==> src/rtl/maze_move_ctrl.sv <==
// Debounce-free pushbutton front end and move arbiter for the maze datapath.
// Define MAZE_MOVE_AUTOREPEAT_EN to re-arm a held direction every REPEAT_TICKS ticks.
module maze_move_ctrl #(
  parameter int SYNC_STAGES  = 2,
  parameter int REPEAT_TICKS = 8
) (
  input  logic       clk,
  input  logic       reset,
  input  logic       tick,
  input  logic       btn_u,
  input  logic       btn_d,
  input  logic       btn_l,
  input  logic       btn_r,
  input  logic       btn_c,
  output logic [2:0] move,
  output logic       C,
  output logic       pending
);

  typedef enum logic [1:0] {
    IDLE    = 2'd0,
    ARMED   = 2'd1,
    RELEASE = 2'd2
  } state_t;

  localparam logic [2:0] MV_STAY  = 3'b000;
  localparam logic [2:0] MV_LEFT  = 3'b001;
  localparam logic [2:0] MV_RIGHT = 3'b010;
  localparam logic [2:0] MV_DOWN  = 3'b011;
  localparam logic [2:0] MV_UP    = 3'b100;

  if (SYNC_STAGES < 2 || REPEAT_TICKS < 1) begin : g_param_check
    $error("maze_move_ctrl: SYNC_STAGES must be >= 2 and REPEAT_TICKS >= 1");
  end

  // Bit order of direction vectors: [0]=up [1]=down [2]=left [3]=right.
  function automatic logic [2:0] dir_code(input logic [3:0] d);
    if (d[0])      dir_code = MV_UP;
    else if (d[1]) dir_code = MV_DOWN;
    else if (d[2]) dir_code = MV_LEFT;
    else if (d[3]) dir_code = MV_RIGHT;
    else           dir_code = MV_STAY;
  endfunction

  logic [4:0]                   btn_raw;
  logic [SYNC_STAGES-1:0][4:0]  sync_q;
  logic [4:0]                   lvl;
  logic [4:0]                   prev_q;
  logic [4:0]                   press_q;
  logic [SYNC_STAGES:0]         flush_q;
  state_t                       state_q, state_d;
  logic [2:0]                   code_d;

  assign btn_raw = {btn_c, btn_r, btn_l, btn_d, btn_u};
  assign lvl     = sync_q[SYNC_STAGES-1];

  // flush_q fills with ones after reset so RELEASE does not trust the
  // zeroed synchronisers before real button levels have propagated.
  always_ff @(posedge clk or posedge reset) begin
    if (reset) begin
      sync_q  <= '0;
      prev_q  <= '0;
      press_q <= '0;
      flush_q <= '0;
    end else begin
      sync_q  <= {sync_q[SYNC_STAGES-2:0], btn_raw};
      prev_q  <= lvl;
      press_q <= lvl & ~prev_q;
      flush_q <= {flush_q[SYNC_STAGES-1:0], 1'b1};
    end
  end

`ifdef MAZE_MOVE_AUTOREPEAT_EN
  localparam int CW = $clog2(REPEAT_TICKS + 1);
  logic [CW-1:0] cnt_q, cnt_d;
  logic [2:0]    held, held_q;
  logic          rpt_ok_q;

  assign held = dir_code(lvl[3:0]);

  // rpt_ok_q blocks repeats of a button that was held through reset.
  always_ff @(posedge clk or posedge reset) begin
    if (reset) begin
      cnt_q    <= '0;
      held_q   <= MV_STAY;
      rpt_ok_q <= 1'b0;
    end else begin
      cnt_q  <= cnt_d;
      held_q <= held;
      if (state_q == IDLE) rpt_ok_q <= 1'b1;
    end
  end
`endif

  always_comb begin
    state_d = state_q;
    code_d  = move;
`ifdef MAZE_MOVE_AUTOREPEAT_EN
    cnt_d   = '0;
`endif
    case (state_q)
      IDLE: begin
        if (|press_q[3:0]) begin
          code_d  = dir_code(press_q[3:0]);
          state_d = ARMED;
        end
      end
      ARMED: begin
        if (tick) state_d = RELEASE;
      end
      RELEASE: begin
        if (&flush_q && lvl[3:0] == 4'b0000) begin
          state_d = IDLE;
        end
`ifdef MAZE_MOVE_AUTOREPEAT_EN
        else if (held != MV_STAY && held == held_q && rpt_ok_q) begin
          if (tick) begin
            if (cnt_q == CW'(REPEAT_TICKS - 1)) begin
              code_d  = held;
              state_d = ARMED;
            end else begin
              cnt_d = cnt_q + CW'(1);
            end
          end else begin
            cnt_d = cnt_q;
          end
        end
`endif
      end
      default: state_d = RELEASE;
    endcase
  end

  always_ff @(posedge clk or posedge reset) begin
    if (reset) begin
      state_q <= RELEASE;
      move    <= MV_STAY;
      pending <= 1'b0;
      C       <= 1'b0;
    end else begin
      state_q <= state_d;
      move    <= (state_d == ARMED) ? code_d : MV_STAY;
      pending <= (state_d == ARMED);
      C       <= C ? ~tick : press_q[4];
    end
  end

endmodule

==> config.mk <==
export PLATFORM = ihp-sg13g2
export DESIGN_NAME = maze_move_ctrl
export DESIGN_NICKNAME = d
export VERILOG_FILES = /design/src/rtl/maze_move_ctrl.sv
export SDC_FILE = /design/constraint.sdc
export NUM_CORES = 1
export LEC_CHECK = 0
export ABC_AREA = 1
export BUFFER_PORTS_ARGS = -buffer_cell sg13g2_buf_4
export CAP_MARGIN = 20
export CORE_AREA = 18 18 81 84
export CTS_CLUSTER_DIAMETER = 50
export DETAILED_ROUTE_END_ITERATION = 12
export DIE_AREA = 0 0 99 102
export HOLD_SLACK_MARGIN = 0.08
export PLACE_DENSITY = 0.67
export SETUP_SLACK_MARGIN = 0.1
export SLEW_MARGIN = 20
export SYNTH_ARGS = -nofsm -noshare
export SYNTH_HDL_FRONTEND = slang
export SYNTH_SLANG_ARGS = --single-unit
==> constraint.sdc <==
create_clock -name clk -period 1.5 [get_ports clk]
set_clock_uncertainty 0.15 [all_clocks]
set_input_delay 0.075 -clock clk [delete_from_list [all_inputs] [get_ports clk]]
set_output_delay 0.075 -clock clk [all_outputs]
set_load 0.05 [all_outputs]
After elaboration in Yosys (flattened, before gate mapping). Index checks and enable logic that the tools add are counted. Widths: inputs -> output; s select.

Equality and inequality tests: 5. Mux-type cells: 12. Bitwise operators: 3. Reduce and logical (&&, ||, !) cells: 6.

Operator list (number): $mux 2 (6); $mux 3 (4); $pmux 2 s3 (1); $and 5x5->5 (1); $not 5->5 (1); $eq 2x1->1 const B (2); $logic_not 4->1 (1); $reduce_or 4->1 (1); $reduce_and 3->1 (1); $eq 2x2->1 const B (1); $logic_not 2->1 (1); $ne 2x1->1 const B (1); $ne 2x2->1 const B (1); $reduce_and 2->1 (1); $logic_and 1x1->1 (1); $mux 1 (1); $not 1->1 (1).

Register bits: 30. Bits of input ports: 8. Output and inout port bits: 5. Word-level logic and storage cells: 35.

Longest topological paths before layout. Gate-level depths: netlist of the first run.

Word-level depth: 7. Depth in mapped cells: 6. Depth with buffers taken out: 6.

Least setup slack after synthesis of the first run. Ideal clock, no wire load.

Kind: register to register. From: register state_q[0]. To: register move[1]. Library setup time: 0.120 ns. Data arrival time: 0.728 ns. Data required time: 1.230 ns. Setup slack: 0.503 ns. Cell stages (with the launch flop): 6. Path buffers: 0. Clock period less this slack: 0.997 ns. Cells stage by stage: dfrbpq_1 -> nand3b_1 -> inv_1 -> nor2_1 -> nand3_1 -> nand2_1.

Word-level cells in the longest chain between the ends: 5. Elaborated cells on any way between the ends: 12. Those cells by class: 5 x eq/ne; 5 x mux; 2 x reduce/logical.

RTL lines: start, declared (RTL line 51) `state_t state_q, state_d;`; start signal, assigned (RTL line 141) `state_q <= state_d;`; $eq 2x2->1 (tied with other cells) (RTL line 101) `case (state_q)`; $pmux 2 s3 (RTL line 101); $eq 2x1->1 (RTL line 142) `move <= (state_d == ARMED) ? code_d : MV_STAY;`; $ne 2x1->1 (no line) / $ne 2x2->1 (equally long branches); $reduce_and 2->1 (no line); end signal, assigned (RTL line 142); end, declared (RTL line 15) `output logic [2:0] move,`.

Several ways; a longest one is shown, not always the timed one. A chain may end at the register's enable or synchronous reset.

Worst setup path after layout of the first run.
From: input port tick. To: register move[1].

Word-level cells in the longest chain between the ends: 5. Elaborated cells on any way between the ends: 7. Those cells by class: 3 x eq/ne; 3 x mux; 1 x reduce/logical.

RTL lines: start, declared (RTL line 9) `input logic tick,`; $mux 2 * (RTL line 109) `if (tick) state_d = RELEASE;`; $pmux 2 s3 * (RTL line 101); $eq 2x1->1 * (RTL line 142); $ne 2x1->1 (no line) / $ne 2x2->1 (equally long branches); $reduce_and 2->1 (no line).

Mark *: on every way between the ends. The rest lies on a longest branch, timed or not.

==> results of run 1 <==
==> metal layers <==
layer	share of wire, %	GRT usage [%]	up-vias
Metal1	-	-	326
Metal2	59	9.21	218
Metal3	41	6.09	0
Metal4	0	0	0
Metal5	0	0	-
==> Yosys cell counts (all sizes together) <==
cell type	count	area, um^2
dfrbpq	29	1420
nand2	7	50.8
inv	9	49.0
nor4	1	10.9
nand3	1	9.07
o21ai	2	18.1
nor3	1	9.07
nor2b	5	45.4
a21o	1	12.7
tiehi	1	7.26
nor2	5	36.3
nand3b	1	12.7
nand4	1	10.9
a21oi	3	27.2
==> worst max-delay path by stage <==
stage	slack (ps)	end	from	depth (start not counted)
detailed placement	590	move[1]$_DFFE_PP0P_	state_q[0]$_DFF_PP0_	5
global placement	650	move[1]$_DFFE_PP0P_	state_q[0]$_DFF_PP0_	5
global route	470	move[1]$_DFFE_PP0P_	tick	7
floorplan	500	move[1]$_DFFE_PP0P_	state_q[0]$_DFF_PP0_	5
finish	530	move[1]$_DFFE_PP0P_	tick	7
CTS	530	move[1]$_DFFE_PP0P_	tick	7
==> sequential cells by signal, summed over array words and instances (netlist names) <==
| signal | count |
|---|---|
| C | 1 |
| move | 3 |
| press_q | 5 |
| sync_q | 5 |
| state_q | 2 |
| lvl | 5 |
| flush_q | 3 |
| prev_q | 5 |
==> where the power goes <==
group | switching, mW | total (mW) | internal [mW]
logic | 0.0900 | 0.172 | 0.0815
registers | 0.0251 | 1.13 | 1.11
clock network | 0.165 | 0.288 | 0.123
total | 0.280 | 1.59 | 1.31
==> layout make-up <==
cell class,count,area share [%]
Inverter,9,2.10
Multi-Input combinational cell,28,10.4
Clock buffer,9,3.50
Timing Repair Buffer,35,22.0
Clock inverter,3,0.700
Sequential cell,29,60.9
Tie cell,1,0.311
==> cell usage in the layout, fill, tap and decap left out <==
cell type / netlist / layout
dfrbpq_1: 29 / 29
dlygate4sd3_1: 0 / 19
inv_1: 9 / 12
buf_4: 0 / 12
buf_2: 0 / 9
nand2_1: 7 / 7
nor2b_1: 5 / 5
nor2_1: 5 / 5
buf_1: 0 / 4
a21oi_1: 3 / 3
o21ai_1: 2 / 2
nand4_1: 1 / 1
nand3_1: 1 / 1
nor4_1: 1 / 1
nor3_1: 1 / 1
a21o_1: 1 / 1
nand3b_1: 1 / 1
tiehi: 1 / 1
==> kinds of logic after synthesis <==
kind of cell | after synthesis | synth area share, %
flops | 29 | 82.6
other cells | 1 | 0.422
buf+inv | 9 | 2.85
compound gates | 6 | 3.38
simple gates | 22 | 10.8
==> worst max-delay path, delay by kind of cell <==
family	cells	cell delay (ps)
buf+inv	3	530
simple gates	4	330
==> stage by stage <==
step / hold WS [ps] / power [mW] / cell area [um^2] / cells / util (%)
2_1_floorplan: -42.8 / 1.23 / 1720 / 67 / -
3_3_place_gp: 16.8 / 1.28 / 1920 / 83 / 48.0
3_5_place_dp: 17.5 / 1.29 / 1920 / 83 / 48.0
4_1_cts: 86.3 / 1.61 / 2330 / 114 / 58.1
5_1_grt: 92.4 / 1.66 / 2330 / 114 / 58.1
6_report: 84.7 / 1.59 / 2330 / 114 / 58.1
==> impl_metrics.toml, run 1 <==
[die]
die_area_um2 = 10100
num_tap_cells = 0
core_um2 = 4010
dieHeight_um = 102
start_util_pct = 42.9
pin_count = 13
num_rows = 17
fp.dieW_um = 99

[worst_setup_path]
critPathRequiredTime_ps = 1460
endpoint_kind = "flop"
crit_chain = "dlygate4sd3_1, buf_4, nand3b_1, inv_1, nor2_1, nand3_1, nand2_1"
r2r-end = "move[1]$_DFFE_PP0P_"
reg2reg_slack_ps = 590
crit_type = "in -> reg"
cp-start-kind = "primary input"
r2r_start = "state_q[0]$_DFF_PP0_"
slowest_stage = "dlygate4sd3_1"
max_stage_delay_ps = 360
cp.arrival_ps = 930
critPathMaxFanout = 5
reg2reg_depth = 5

[routing]
drt_wl_total_um = 2230
first_pass_iters = 3
vias_per_cell = 4.77
drc = 0
vias = 544
dr.first_iter.drc_count = 33
wl_metal3_um = 910
ant_nets = 0
wl_metal2_um = 1320
wl_metal4_um = 0
routedWlPerCell_um = 19.5

[layout]
n_antenna_cell = 0
nFillCells = 200
syn2layout_area_growth_pct = 35.5
multi_input_area_um2 = 243
seqCellArea_um2 = 1420
drive_above_1_share_pct = 18.4
fin_nets = 121

[clocking]
cts_setup_buffers = 0
root_buffer = "buf_2"
numCtsBuffers = 9
numClockSinks = 29
cts.repair.resized = 0
clk_pin_slew_ps = 50
cts_max_path_buffers = 2
clk_latency_ps = 220
cts_max_level = 3
cts_tree = "built"
cts_hold_buf = 19

[placement]
io_buffers = 12
hpwl_um = 1390
gp_congestion = 0.473
pre_cts_ws_ps = 593

[synthesis]
synth_seq_cells = 29
syn_area_per_cell_um2 = 25.7
synthesis.area_um2 = 1720
synth.net_count = 75
yosys_warnings = 1
syn_inst = 67
ys_types = 14
yosysSeqAreaShare_pct = 82.6

[global_route]
grt_max_degree = 9
grt_usage_pct = 3.75
grt_pass1_wl_um = 3760
globalRouteOverflowTotal = 0
grt_pass1_vias = 627
antenna_found_initial = 0

[timing]
rsz0062_at_grt = "false"
final.period_utilization_pct = 64.7
postLayoutSetupSlackWorst_ps = 529
period_needed_ps = 971
worstMarginPinSlew_ps = 220
slew_headroom_pct = 91.2
fmax_ghz = 1.03
hold_viol = 0
drv_fanout = 0
setup_viol = 0
slew_violations = 0
tns_ps = 0

[flow_run]
cap_violations = 0

[worst_hold_path]
hold_depth = 0
min-delay-start = "lvl[1]$_DFF_PP0_"
min_to = "prev_q[1]$_DFF_PP0_"
hp-class = "reg -> reg"

[pwr]
leakagePower_nw = 123
ir_worst_vdd_mv = 6.87
p_per_area_nw_per_um2 = 683

[run_status]
status = "finished, final reports clean"
Power figures use the tool's default switching activity.
==> inputs of run 2 (changes only) <==
Settings changed: ABC_AREA 1 to 0, PLACE_DENSITY 0.67 to 0.69.
Clock period 1.5 ns to 0.8 ns, I/O delays scaled along.
==> impl_metrics.toml, run 2 <==
[synthesis]
synth_top_cells_by_area = "dfrbpq_1 84%, nor2b_1 3.8%, o21ai_1 1.6%, inv_1 1.3%, nor2_1 1.3%"
yosys_warnings = 1
synth_comb_area_leader = "simple AND/OR/NAND/NOR gates"
yosysSeqAreaShare_pct = 84.0
muxShareOfSynthArea_pct = 1.07
synthXorXnorAreaFrac_pct = 0
syn_area_per_cell_um2 = 29.2
synth_top_cell_by_area = "dfrbpq_1"
synth_compound_area_share_pct = 3.32
synthSimpleGateAreaFrac_pct = 9.87
synth_seq_cells = 29
synth.net_count = 66
syn_inst = 58
synthesis.area_um2 = 1690
yosysMostFrequentCell = "dfrbpq_1"
synth_top_area_share_pct = 84.0
synth_top_flop_cell = "dfrbpq_1"
ys_types = 15
synthTopCellsByCount = "29 x dfrbpq_1, 7 x nor2b_1, 4 x inv_1, 3 x nor2_1, 3 x o21ai_1"

[die]
num_tap_cells = 0
die_area_um2 = 10100
num_rows = 17
start_util_pct = 42.2
core_um2 = 4010
pin_count = 13
dieHeight_um = 102
fp.dieW_um = 99

[routing]
routedWlPerCell_um = 20.3
wl_metal4_um = 0
first_pass_iters = 4
dr.first_iter.drc_count = 24
drc = 0
wl_metal3_um = 927
ant_nets = 0
vias_per_cell = 5.16
vias = 521
drt_wl_total_um = 2050
wl_metal2_um = 1120

[worst_setup_path]
crit_type = "reg -> reg"
r2r_start = "lvl[2]$_DFF_PP0_"
reg2reg_slack_ps = 30
cp.arrival_ps = 710
crit_chain = "or4_1, o21ai_1"
endpoint_kind = "flop"
path_buf_inv = 0
r2r-end = "state_q[1]$_DFF_PP1_"
slowest_stage = "or4_1"
critPathRequiredTime_ps = 740
cp-start-kind = "flop"
max_stage_delay_ps = 200
critPathMaxFanout = 2
reg2reg_depth = 2
crit_family = "simple AND/OR/NAND/NOR gates"

[global_route]
grt_pass1_vias = 564
grt_pass1_wl_um = 3330
antenna_found_initial = 0
grt_usage_pct = 3.30
grt_max_degree = 9
globalRouteOverflowTotal = 0

[layout]
syn2layout_area_growth_pct = 31.8
drive_above_1_share_pct = 36.6
utilization_pct = 55.6
layout_common_cells = "21 x dfrbpq_1, 11 x buf_2, 11 x buf_1"
final_common_cell = "dfrbpq_1"
n_antenna_cell = 0
fin_area_um2 = 2230
fin_nets = 104
stdcell_count = 101

[timing]
hold_viol = 7
slew_violations = 0
worstMarginPinSlew_ps = 179
period_needed_ps = 768
tns_ps = 0
rsz0062_at_grt = "true"
drv_fanout = 0
slew_headroom_pct = 92.9
final.period_utilization_pct = 96.0
fmax_ghz = 1.30
setup_viol = 0
timing.hold.ws_ps = -111

[clocking]
cts_hold_buf = 5
cts_max_path_buffers = 2
numClockSinks = 29
numCtsBuffers = 9
clk_pin_slew_ps = 60
root_buffer = "buf_2"
cts_max_level = 3
clk_latency_ps = 230
cts_tree = "built"

[worst_hold_path]
hold_depth = 4
min-delay-start = "tick"
hp-class = "in -> reg"
min_to = "move[0]$_DFFE_PP0P_"

[pwr]
leakagePower_nw = 127
ir_worst_vdd_mv = 6.85
p_per_area_nw_per_um2 = 1360

[run_status]
status = "finished with violations"
violations = "hold timing"

[placement]
placed_cells = 74
dpl_cell_area_um2 = 1910
io_buffers = 12
gp_congestion = 0.477

[flow_run]
cap_violations = 0
[run 2: cells by family (layout without fill, tap and decap cells)]
logic type | Yosys count | in the layout
flops | 29 | 29
simple gates | 17 | 17
mux | 1 | 1
compound gates | 6 | 6
other cells | 1 | 1
buf+inv | 4 | 47
[run 2: worst max-delay path by stage]
stage | start | endpoint | slack, ps | cells past startpoint
after floorplan | state_q[0]$_DFF_PP0_ | move[0]$_DFFE_PP0P_ | 8 | 3
after global placement | lvl[2]$_DFF_PP0_ | state_q[1]$_DFF_PP1_ | 70 | 2
after detailed placement | lvl[1]$_DFF_PP0_ | state_q[1]$_DFF_PP1_ | 50 | 2
after CTS | state_q[0]$_DFF_PP0_ | pending | 30 | 1
after global routing | state_q[0]$_DFF_PP0_ | pending | -20 | 1
final | lvl[2]$_DFF_PP0_ | state_q[1]$_DFF_PP1_ | 30 | 2
[run 2: worst min-delay path, delay by kind of cell]
family / cells / cell delay [ps]
AO/OA/AOI/OAI: 1 / 70
buffers and inverters: 1 / 70
AND/OR/NAND/NOR: 2 / 70
[run 2: area by class of cell]
class	instances	area, um^2
repair buffers	27	385
tie cells	1	7.26
flip-flops and latches	29	1440
clock inverters	3	16.3
inverters	4	25.4
clock buffers	13	111
multi-input cells	24	249
fillers	214	1780
[run 2: what timing repair did]
action | CTS | global route
endpoints found under the setup margin | 9 | 11
hold endpoints to repair | 41 | 28
gates resized for setup | 8 | 5
setup buffers | 5 | 1
pin swaps | 4 | 4
[run 2: report_power, final]
part           switching (mW)  internal, mW
Clock                   0.331         0.287
Combinational           0.147         0.160
Sequential             0.0482          2.07
Total                   0.526          2.51
[run 2: metal layers]
metal,up-vias,share of wire [%],global-route usage (%)
Metal5,-,0,0
Metal2,227,55,7.62
Metal1,294,-,-
Metal3,0,45,5.72
Metal4,0,0,0
[run 2: through the flow]
stage	power [mW]	worst slack (ps)
2_1_floorplan	2.26	7.98
3_3_place_gp	2.35	66.2
3_5_place_dp	2.36	45.9
4_1_cts	3.05	35.0
5_1_grt	3.16	-16.4
6_report	3.04	31.9
